===== src/rtl/mem_arbiter.sv =====
// mem_arbiter: single-port RAM arbiter for instruction and data requests.
// Ports: CLK/nRST; imem* / dmem* request side; ram* RAM side; ihit/dhit
// completion pulses; err sticky timeout. Optional MEM_ARB_STARVE_EN
// enables the instruction anti-starvation grant.
module mem_arbiter #(
  parameter int TIMEOUT    = 15,
  parameter int STARVE_MAX = 3
) (
  input  logic        CLK,
  input  logic        nRST,
  input  logic        imemREN,
  input  logic [31:0] imemaddr,
  input  logic        dmemREN,
  input  logic        dmemWEN,
  input  logic [31:0] dmemaddr,
  input  logic [31:0] dmemstore,
  input  logic        ramready,
  input  logic [31:0] ramload,
  output logic        ihit,
  output logic [31:0] imemload,
  output logic        dhit,
  output logic [31:0] dmemload,
  output logic        ramREN,
  output logic        ramWEN,
  output logic [31:0] ramaddr,
  output logic [31:0] ramstore,
  output logic        err
);

  localparam int AW = $clog2(TIMEOUT + 1);
  localparam logic [31:0] BAD = 32'hBAD1BAD1;

  typedef enum logic [1:0] {
    IDLE, IACC, DACC, DONE
  } state_t;

  state_t state, state_n;

  logic [AW-1:0] acc_cnt, acc_cnt_n;
  logic        ihit_n, dhit_n;
  logic        ramREN_n, ramWEN_n;
  logic [31:0] ramaddr_n, ramstore_n;
  logic [31:0] imemload_n, dmemload_n;
  logic        err_n;

  logic dreq;
  logic grant_d, grant_i;
  logic starve_i;
  logic acc_end;
  logic [31:0] rd_val;

`ifdef MEM_ARB_STARVE_EN
  localparam int SW = $clog2(STARVE_MAX + 1);
  logic [SW-1:0] starve_cnt, starve_cnt_n;

  assign starve_i = imemREN &&
    (starve_cnt == SW'(STARVE_MAX));

  // Counts data grants taken while an I fetch waits.
  always_comb begin
    starve_cnt_n = starve_cnt;
    if (state == IDLE) begin
      if (grant_i || !imemREN)
        starve_cnt_n = '0;
      else if (grant_d &&
               starve_cnt != SW'(STARVE_MAX))
        starve_cnt_n = starve_cnt + SW'(1);
    end
  end

  always_ff @(posedge CLK) begin
    if (!nRST) starve_cnt <= '0;
    else       starve_cnt <= starve_cnt_n;
  end
`else
  assign starve_i = 1'b0;
`endif

  assign dreq    = dmemREN | dmemWEN;
  assign grant_d = (state == IDLE) && dreq && !starve_i;
  assign grant_i = (state == IDLE) && imemREN && !grant_d;

  // Access ends on RAM ack or on timeout; ack takes precedence.
  assign acc_end = ramready || (acc_cnt == AW'(TIMEOUT));
  assign rd_val  = ramready ? ramload : BAD;

  always_comb begin
    state_n    = state;
    acc_cnt_n  = acc_cnt;
    ihit_n     = 1'b0;
    dhit_n     = 1'b0;
    ramREN_n   = ramREN;
    ramWEN_n   = ramWEN;
    ramaddr_n  = ramaddr;
    ramstore_n = ramstore;
    imemload_n = imemload;
    dmemload_n = dmemload;
    err_n      = err;
    unique case (state)
      IDLE: begin
        if (grant_d) begin
          state_n    = DACC;
          acc_cnt_n  = '0;
          ramWEN_n   = dmemWEN;
          ramREN_n   = !dmemWEN;
          ramaddr_n  = dmemaddr;
          ramstore_n = dmemstore;
        end else if (grant_i) begin
          state_n   = IACC;
          acc_cnt_n = '0;
          ramREN_n  = 1'b1;
          ramWEN_n  = 1'b0;
          ramaddr_n = imemaddr;
        end
      end
      IACC, DACC: begin
        if (acc_end) begin
          state_n  = DONE;
          ramREN_n = 1'b0;
          ramWEN_n = 1'b0;
          if (!ramready) err_n = 1'b1;
          if (state == IACC) begin
            ihit_n     = 1'b1;
            imemload_n = rd_val;
          end else begin
            dhit_n = 1'b1;
            if (!ramWEN) dmemload_n = rd_val;
          end
        end else begin
          acc_cnt_n = acc_cnt + AW'(1);
        end
      end
      DONE:    state_n = IDLE;
      default: state_n = IDLE;
    endcase
  end

  always_ff @(posedge CLK) begin
    if (!nRST) begin
      state    <= IDLE;
      acc_cnt  <= '0;
      ihit     <= 1'b0;
      dhit     <= 1'b0;
      ramREN   <= 1'b0;
      ramWEN   <= 1'b0;
      ramaddr  <= '0;
      ramstore <= '0;
      imemload <= '0;
      dmemload <= '0;
      err      <= 1'b0;
    end else begin
      state    <= state_n;
      acc_cnt  <= acc_cnt_n;
      ihit     <= ihit_n;
      dhit     <= dhit_n;
      ramREN   <= ramREN_n;
      ramWEN   <= ramWEN_n;
      ramaddr  <= ramaddr_n;
      ramstore <= ramstore_n;
      imemload <= imemload_n;
      dmemload <= dmemload_n;
      err      <= err_n;
    end
  end

endmodule


===== config.mk =====
export PLATFORM = asap7
export DESIGN_NAME = mem_arbiter
export DESIGN_NICKNAME = d
export VERILOG_FILES = /design/src/rtl/mem_arbiter.sv
export SDC_FILE = /design/constraint.sdc
export NUM_CORES = 1
export LEC_CHECK = 0
export BUFFER_PORTS_ARGS = -buffer_cell BUFx2_ASAP7_75t_R
export CAP_MARGIN = 0
export CELL_PAD_IN_SITES_DETAIL_PLACEMENT = 0
export CELL_PAD_IN_SITES_GLOBAL_PLACEMENT = 1
export CORE_MARGIN = 1
export CORE_UTILIZATION = 30
export CORNER = TC
export CTS_CLUSTER_DIAMETER = 25
export DETAILED_ROUTE_END_ITERATION = 16
export GPL_ROUTABILITY_DRIVEN = 0
export PLACE_DENSITY = 0.77
export SYNTH_ARGS = -nofsm -noshare
export SYNTH_HDL_FRONTEND = slang
export SYNTH_SLANG_ARGS = --single-unit

===== constraint.sdc =====
# times in ps, capacitances in fF
create_clock -name CLK -period 760 [get_ports CLK]
set_clock_uncertainty 20 [all_clocks]
set_input_delay 114 -clock CLK [delete_from_list [all_inputs] [get_ports CLK]]
set_output_delay 114 -clock CLK [all_outputs]
set_load 1 [all_outputs]

==> impl_metrics.json, run 1 <==
{
  "cts-root-buf": "BUFx4_ASAP7_75t_R",
  "tritoncts": "done",
  "drv_cap": 0,
  "critPathTopFamily": "compound AO/OA/AOI/OAI gates",
  "tritoncts.num_buffers": 17,
  "port_buffers": 266,
  "coreArea_um2": 309,
  "avg_vias_per_cell": 6.44,
  "worst_slew_margin_rel_pct": 16.7,
  "avgSynthCellArea_um2": 0.126,
  "stdcell_count": 1115,
  "design.die.area_um2": 387,
  "finalSetupViolCount": 0,
  "clkTransAtPathRegs_ps": 17,
  "detail_route.drc_violations": 0,
  "final_hold_viol_count": 0,
  "die_w_um": 19.7,
  "post_drt_wl_per_cell_um": 2.10,
  "vias": 7183,
  "clock.fmax_ghz": 2.35,
  "skew_pair_late_insertion_delay_ps": 84,
  "worstPathMaxFanout": 66,
  "critical_path.cell_chain": "BUFx2 -> BUFx3 -> INVx1 -> AO211x2 -> AO32x1 -> AND2x2",
  "power.static_leakage_uw": 0.107,
  "synth-main-ff-cell": "DFFHQNx1_ASAP7_75t_R",
  "cts_max_path_buffers": 2,
  "final_nets": 1106,
  "start_util_pct": 30.3,
  "worst_path_cell_with_the_longest_stage_delay": "AO211x2_ASAP7_75t_R",
  "timing.critical_path.required_ps": 805,
  "cts-resized-gates": 0,
  "synthesis.yosys.warnings": 1,
  "status": "finished clean",
  "maximum_number_of_pins_on_one_net_before_global_route_repair": 67,
  "globalRoute.totalOverflow": 0,
  "power_per_cell_area_nw_per_um2": 5620,
  "syn_area_um2": 93.7,
  "diode_insertion_count_for_antenna_repair": 0,
  "detail_route.iter0.violations": 137,
  "detail-route-antenna-nets": 0,
  "rsz0062_at_grt": "false",
  "synth.top_cells.by_area": "DFFHQNx1_ASAP7_75t_R, OA211x2_ASAP7_75t_R, INVx1_ASAP7_75t_R",
  "detail_route.first_pass.iterations": 5,
  "routed_wl_um": 2340,
  "dp.cells": 1083,
  "setup_slack_ps": 334,
  "number_of_buffers_inserted_for_hold_repair_after_clock_tree_synthesis": 0,
  "htree_levels": 4,
  "worst_setup_path_end_kind": "flop",
  "global_route.usage.total_pct": 7.27,
  "async_flop_share_pct": 0,
  "layout.core_utilization_pct": 38.7,
  "worstPathBufferInverterCount": 3,
  "critical_path.max_stage_delay_ps": 106,
  "post_synth_inst_count": 743,
  "tightest_slew_ps": 267,
  "layout_min_cycle_time_ps": 426,
  "grt_pass1_wl_um": 3560,
  "place_ws_ps": 274,
  "ws_path_type": "in2reg",
  "ys_ff_latch": 139,
  "vias_in_the_first_global_route": 6842,
  "finalCritPeriodShare_pct": 56.1,
  "timing.final.max_slew_violations": 0,
  "tns_ps": 0,
  "crit_path_start_kind": "primary input",
  "io_pins": 267,
  "num_rows": 65,
  "cts_setup_buffers": 0,
  "drive_gt1_share_pct": 50.4,
  "yosys.cell_count.top_type": "INVx1_ASAP7_75t_R",
  "worst_supply_voltage_drop_on_vdd_mv": 1.55,
  "post_synth_most_frequent_cells": "INVx1_ASAP7_75t_R, DFFHQNx1_ASAP7_75t_R, OA211x2_ASAP7_75t_R",
  "synthDominantAreaCellType": "DFFHQNx1_ASAP7_75t_R",
  "synth_fp_nets": 877,
  "place_hpwl_um": 1630,
  "die_span_y_um": 19.7,
  "post_synth_top_area_share_pct": 43.3,
  "endpoint_arrival_time_on_the_critical_path_ps": 471,
  "share_of_the_yosys_chip_area_belonging_to_registers_pct": 43.3,
  "yosysUniqueCellTypes": 29,
  "cts_num_sinks": 139,
  "hp-class": "reg2reg",
  "area_growth_pct": 27.5
}
registers in the layout (all words and copies together), names as in the netlist:
signal,cells
err,1
dhit,1
dmemload,32
acc_cnt,4
ramaddr,32
ramREN,1
ramWEN,1
imemload,32
state,2
ramstore,32
ihit,1
worst register-to-register path, stage delays in order (launching register included):
cell	delay [ps]
DFFHQNx1_ASAP7_75t_R	81
AND2x2_ASAP7_75t_R	72
NAND2x1_ASAP7_75t_R	157
OA211x2_ASAP7_75t_R	58
OA21x2_ASAP7_75t_R	23
final timing paths:
check | slack (ps) | from | to | cells after the start
worst max-delay path | 334 | ramready | imemload[5]$_SDFFE_PN0P_ | 6
worst min-delay path | 34 | err$_SDFFE_PN0P_ | err$_SDFFE_PN0P_ | 1
worst min register to register | 34 | err$_SDFFE_PN0P_ | err$_SDFFE_PN0P_ | 1
worst max register to register | 336 | state[1]$_SDFFE_PN0P_ | acc_cnt[0]$_SDFFE_PN0P_ | 4
layout make-up:
type                       instances  area [µm²]
inverter                         160        7.03
multi-input combinational        383        41.0
tap                              130        3.79
fill                            1577         189
sequential                       139        40.5
clock inverter                    10        2.26
clock buffer                      22        5.09
timing repair buffer             271        19.8
placed cells by master (no fill, tap or decap), types with 3 or more instances in the layout:
cell                      synthesis  routed
BUFx2_ASAP7_75t_R                45     266
INVx1_ASAP7_75t_R               159     158
DFFHQNx1_ASAP7_75t_R            139     139
OA211x2_ASAP7_75t_R              69      69
AO21x1_ASAP7_75t_R               64      64
AND3x1_ASAP7_75t_R               59      59
AND2x2_ASAP7_75t_R               39      39
AOI211x1_ASAP7_75t_R             36      36
OA21x2_ASAP7_75t_R               33      33
OR2x2_ASAP7_75t_R                32      32
BUFx10_ASAP7_75t_R                0      18
AO32x1_ASAP7_75t_R               15      15
AND2x4_ASAP7_75t_R               11      11
OR3x1_ASAP7_75t_R                 6       6
BUFx3_ASAP7_75t_R                 8       5
INVx6_ASAP7_75t_R                 0       4
NOR2x1_ASAP7_75t_R                3       3
AOI21x1_ASAP7_75t_R               3       3
BUFx24_ASAP7_75t_R                0       3
CKINVDCx6p67_ASAP7_75t_R          0       3
routing by layer:
layer	up-vias	global-route usage, %	part of all wire, %	wire, µm
M5	0	2.63	5.2	122
M2	3663	15.7	39	925
M7	-	0	0	0
M4	134	4.92	14	321
M3	473	12.7	42	973
M1	2913	-	-	-
M6	0	0	0	0
where the power goes:
part	total [µW]	internal [µW]	switching, µW
Clock	258	153	105
Combinational	154	82.4	71.1
Sequential	259	251	8.95
Total	671	485	186
through the flow:
step	power [µW]	instance area (µm²)	hold slack (ps)
4_1_cts	678	119	34.0
2_1_floorplan	382	93.7	31.9
5_1_grt	692	119	33.9
6_report	671	119	33.6
3_3_place_gp	422	112	33.8
3_5_place_dp	422	112	34.0
logic make-up (layout without fill, tap and decap cells):
kind of cell | after synthesis | count (layout) | share of synthesized area [%]
buf+inv | 221 | 463 | 13.0
compound gates | 224 | 224 | 27.8
flops | 139 | 139 | 43.3
simple gates | 157 | 157 | 15.5
xor+xnor | 2 | 2 | 0.342
(Power assumes the default switching activity.)
==> run 2: changes to the inputs <==
--- a/config.mk
+++ b/config.mk
@@ -5,6 +5,7 @@
 export SDC_FILE = /design/constraint.sdc
 export NUM_CORES = 1
 export LEC_CHECK = 0
+export ABC_AREA = 1
 export BUFFER_PORTS_ARGS = -buffer_cell BUFx2_ASAP7_75t_R
 export CAP_MARGIN = 0
 export CELL_PAD_IN_SITES_DETAIL_PLACEMENT = 0
==> constraint.sdc (replaced) <==
# times in ps, capacitances in fF
create_clock -name CLK -period 410 [get_ports CLK]
set_clock_uncertainty 20 [all_clocks]
set_input_delay 61.5 -clock CLK [delete_from_list [all_inputs] [get_ports CLK]]
set_output_delay 61.5 -clock CLK [all_outputs]
set_load 1 [all_outputs]
==> run 2 against run 1 <==
Compared with the run above:
- first-iteration DRC count is 5.1% higher
- wire length is 3.5% higher
- hold slack worse by 28 ps
- area after synthesis is 4.6% higher
- via count is 11% higher
- flip-flop and latch count stayed put
- synthesized cell count is 12% higher
- combinational power grew to 5.2 times the previous value
- cell count is 22% higher
- total power grew to 2.8 times the previous value
==> impl_metrics.json, run 2 <==
{
  "status": "finished clean",
  "hp-class": "in2reg",
  "skew_pair_late_insertion_delay_ps": 83,
  "place_hpwl_um": 1720,
  "grt_pass1_wl_um": 3840,
  "layout_min_cycle_time_ps": 344,
  "detail-route-antenna-nets": 0,
  "yosysUniqueCellTypes": 25,
  "num_rows": 66,
  "critical_path.max_stage_delay_ps": 92,
  "tns_ps": 0,
  "final_cell_area_um2": 133,
  "port_buffers": 266,
  "timing.critical_path.required_ps": 461,
  "synth_fp_nets": 969,
  "busiest_layer": "M2",
  "detail_route.iter0.violations": 144,
  "final_hold_viol_count": 0,
  "ws_path_type": "reg2reg",
  "synthesis.yosys.warnings": 1,
  "worstPathMaxFanout": 33,
  "diode_insertion_count_for_antenna_repair": 0,
  "worst_hold_slack_ps": 5.85,
  "global_route.usage.m2_pct": 16.2,
  "clock_power_share_pct": 22.0,
  "internal_power_uw": 1240,
  "global_route.usage.total_pct": 7.41,
  "layout.core_utilization_pct": 41.5,
  "critical_path.cell_chain": "NAND2x2 -> AOI21x1 -> INVx2 -> AO21x1 -> AOI21x1 -> BUFx2",
  "cts-root-buf": "BUFx4_ASAP7_75t_R",
  "grtUsagem3_pct": 13.1,
  "crit_path_start_kind": "flop",
  "worst_setup_path_startpoint": "state[0]$_SDFFE_PN0P_",
  "final_nets": 1351,
  "synthDominantAreaCellType": "DFFHQNx1_ASAP7_75t_R",
  "io_pins": 267,
  "post_dp_cell_area_um2": 118,
  "seq_power_share_pct": 35.9,
  "post_drt_wl_per_cell_um": 1.78,
  "yosys.cell_count.top_type": "INVx1_ASAP7_75t_R",
  "min-delay-start": "ramready",
  "coreArea_um2": 321,
  "drv_cap": 0,
  "cts_num_sinks": 139,
  "die_span_y_um": 20.1,
  "routed_wl_um": 2420,
  "final_cell_mix": "BUFx2_ASAP7_75t_R, INVx1_ASAP7_75t_R, DFFHQNx1_ASAP7_75t_R, AOI21x1_ASAP7_75t_R, NAND2x1_ASAP7_75t_R",
  "avgSynthCellArea_um2": 0.117,
  "async_flop_share_pct": 0,
  "htree_levels": 4,
  "post_synth_most_frequent_cells": "INVx1_ASAP7_75t_R, DFFHQNx1_ASAP7_75t_R, AOI21x1_ASAP7_75t_R",
  "synth.top_cells.by_area": "DFFHQNx1_ASAP7_75t_R, AOI21x1_ASAP7_75t_R, INVx1_ASAP7_75t_R",
  "post_synth_inst_count": 835,
  "worst_path_most_repeated_cell": "AOI21x1_ASAP7_75t_R",
  "vias_in_the_first_global_route": 7724,
  "stdcell_count": 1361,
  "synth-main-ff-cell": "DFFHQNx1_ASAP7_75t_R",
  "worst_setup_path_end_kind": "flop",
  "power_switching_share_pct": 35.0,
  "dp.cells": 1195,
  "power_frac_comb_pct": 42.1,
  "globalRoute.totalOverflow": 0,
  "cts_max_path_buffers": 2,
  "worst_path_cell_with_the_longest_stage_delay": "DFFHQNx1_ASAP7_75t_R",
  "design.die.area_um2": 403,
  "worst_slew_margin_rel_pct": 47.5,
  "ys_ff_latch": 139,
  "post_synth_top_area_share_pct": 41.4,
  "syn_area_um2": 98.0,
  "maximum_number_of_pins_on_one_net_before_global_route_repair": 78,
  "grtUsagem4_pct": 4.50,
  "die_w_um": 20.1,
  "rsz0062_at_grt": "false",
  "share_of_the_yosys_chip_area_belonging_to_registers_pct": 41.4,
  "drive_gt1_share_pct": 44.8,
  "tritoncts": "done",
  "leading_cell_type_in_the_layout_fill_and_taps_excluded": "BUFx2_ASAP7_75t_R",
  "finalCritPeriodShare_pct": 83.9,
  "clock.fmax_ghz": 2.91,
  "worst_supply_voltage_drop_on_vdd_mv": 4.03,
  "detail_route.first_pass.iterations": 4,
  "switching_power_uw": 668,
  "area_growth_pct": 36.0,
  "power.static_leakage_uw": 0.116,
  "tritoncts.num_buffers": 17,
  "detail_route.drc_violations": 0,
  "avg_vias_per_cell": 5.84,
  "vias": 7949,
  "endpoint_arrival_time_on_the_critical_path_ps": 395,
  "timing.final.max_slew_violations": 0,
  "crit-reg2reg-launch": "state[0]$_SDFFE_PN0P_",
  "tightest_slew_ps": 168,
  "clkTransAtPathRegs_ps": 15,
  "finalSetupViolCount": 0,
  "start_util_pct": 30.5,
  "power_per_cell_area_nw_per_um2": 14300
}
## run 2: cell count changes after synthesis, sizes merged, moves of 15 or more
| cell | delta |
|---|---|
| NOR2 | +39 |
| AOI211 | -36 |
| OA211 | -37 |
| AO32 | -15 |
| AOI21 | +93 |
| INV | +64 |
| AND2 | -47 |
| OR3 | +25 |
| OR2 | -31 |
| AND3 | -59 |
| NAND2 | +86 |
## run 2: logic make-up (layout without fill, tap and decap cells)
logic type	Yosys count	count (layout)	share of synthesized area, %
XOR/XNOR	2	2	0.327
buffers and inverters	274	668	14.9
AND/OR/NAND/NOR	171	171	16.5
AO/OA/AOI/OAI	249	249	26.9
flip-flops	139	139	41.4
## run 2: per-layer routing
layer	wire (µm)	part of all wire (%)
M2	944	39
M3	1040	43
M4	303	13
M5	138	5.7
M6	0	0
M7	0	0
## run 2: metrics by stage
step                      power, µW  worst slack, ps
final                          1910             66.2
after CTS                      1920             71.0
after global placement         1450             81.5
after floorplan                1280              138
after global routing           1980             49.7
after detailed placement       1450             77.4
## run 2: layout make-up
class / instances / area, µm²
clock inverters: 7 / 0.583
inverters: 224 / 9.99
flip-flops and latches: 139 / 40.5
fillers: 1644 / 188
repair buffers: 413 / 30.6
well taps: 132 / 3.85
multi-input cells: 422 / 42.8
clock buffers: 24 / 4.83
## run 2: power by group through the flow
stage / sequential [µW] / clock, µW / combinational (µW)
after floorplan: 688 / 0 / 587
after global routing: 691 / 438 / 852
final: 685 / 419 / 803
after global placement: 699 / 0 / 749
after CTS: 686 / 426 / 808
after detailed placement: 700 / 0 / 750
## run 2: worst paths after layout
check | endpoint | slack [ps] | depth (start not counted)
worst max-delay path | ramaddr[10]$_SDFFE_PN0P_ | 66 | 6
worst min-delay path | err$_SDFFE_PN0P_ | 6 | 4
worst max register to register | ramaddr[10]$_SDFFE_PN0P_ | 66 | 6
worst min register to register | dmemload[29]$_SDFFE_PN0P_ | 33 | 1
## run 2: what timing repair did
item | 4_1_cts | 5_1_grt
hold buffers | 130 | 5
setup buffers | 0 | 0
hold endpoints to repair | 83 | 5
resized for setup | 0 | 0
## run 2: critical path, delay by kind of cell, from the launching register on
kind	cells	cell delay, ps
DFF	1	92
buffers and inverters	2	82
AOI/OAI and AO/OA	3	97
and+or+nand+nor	1	32
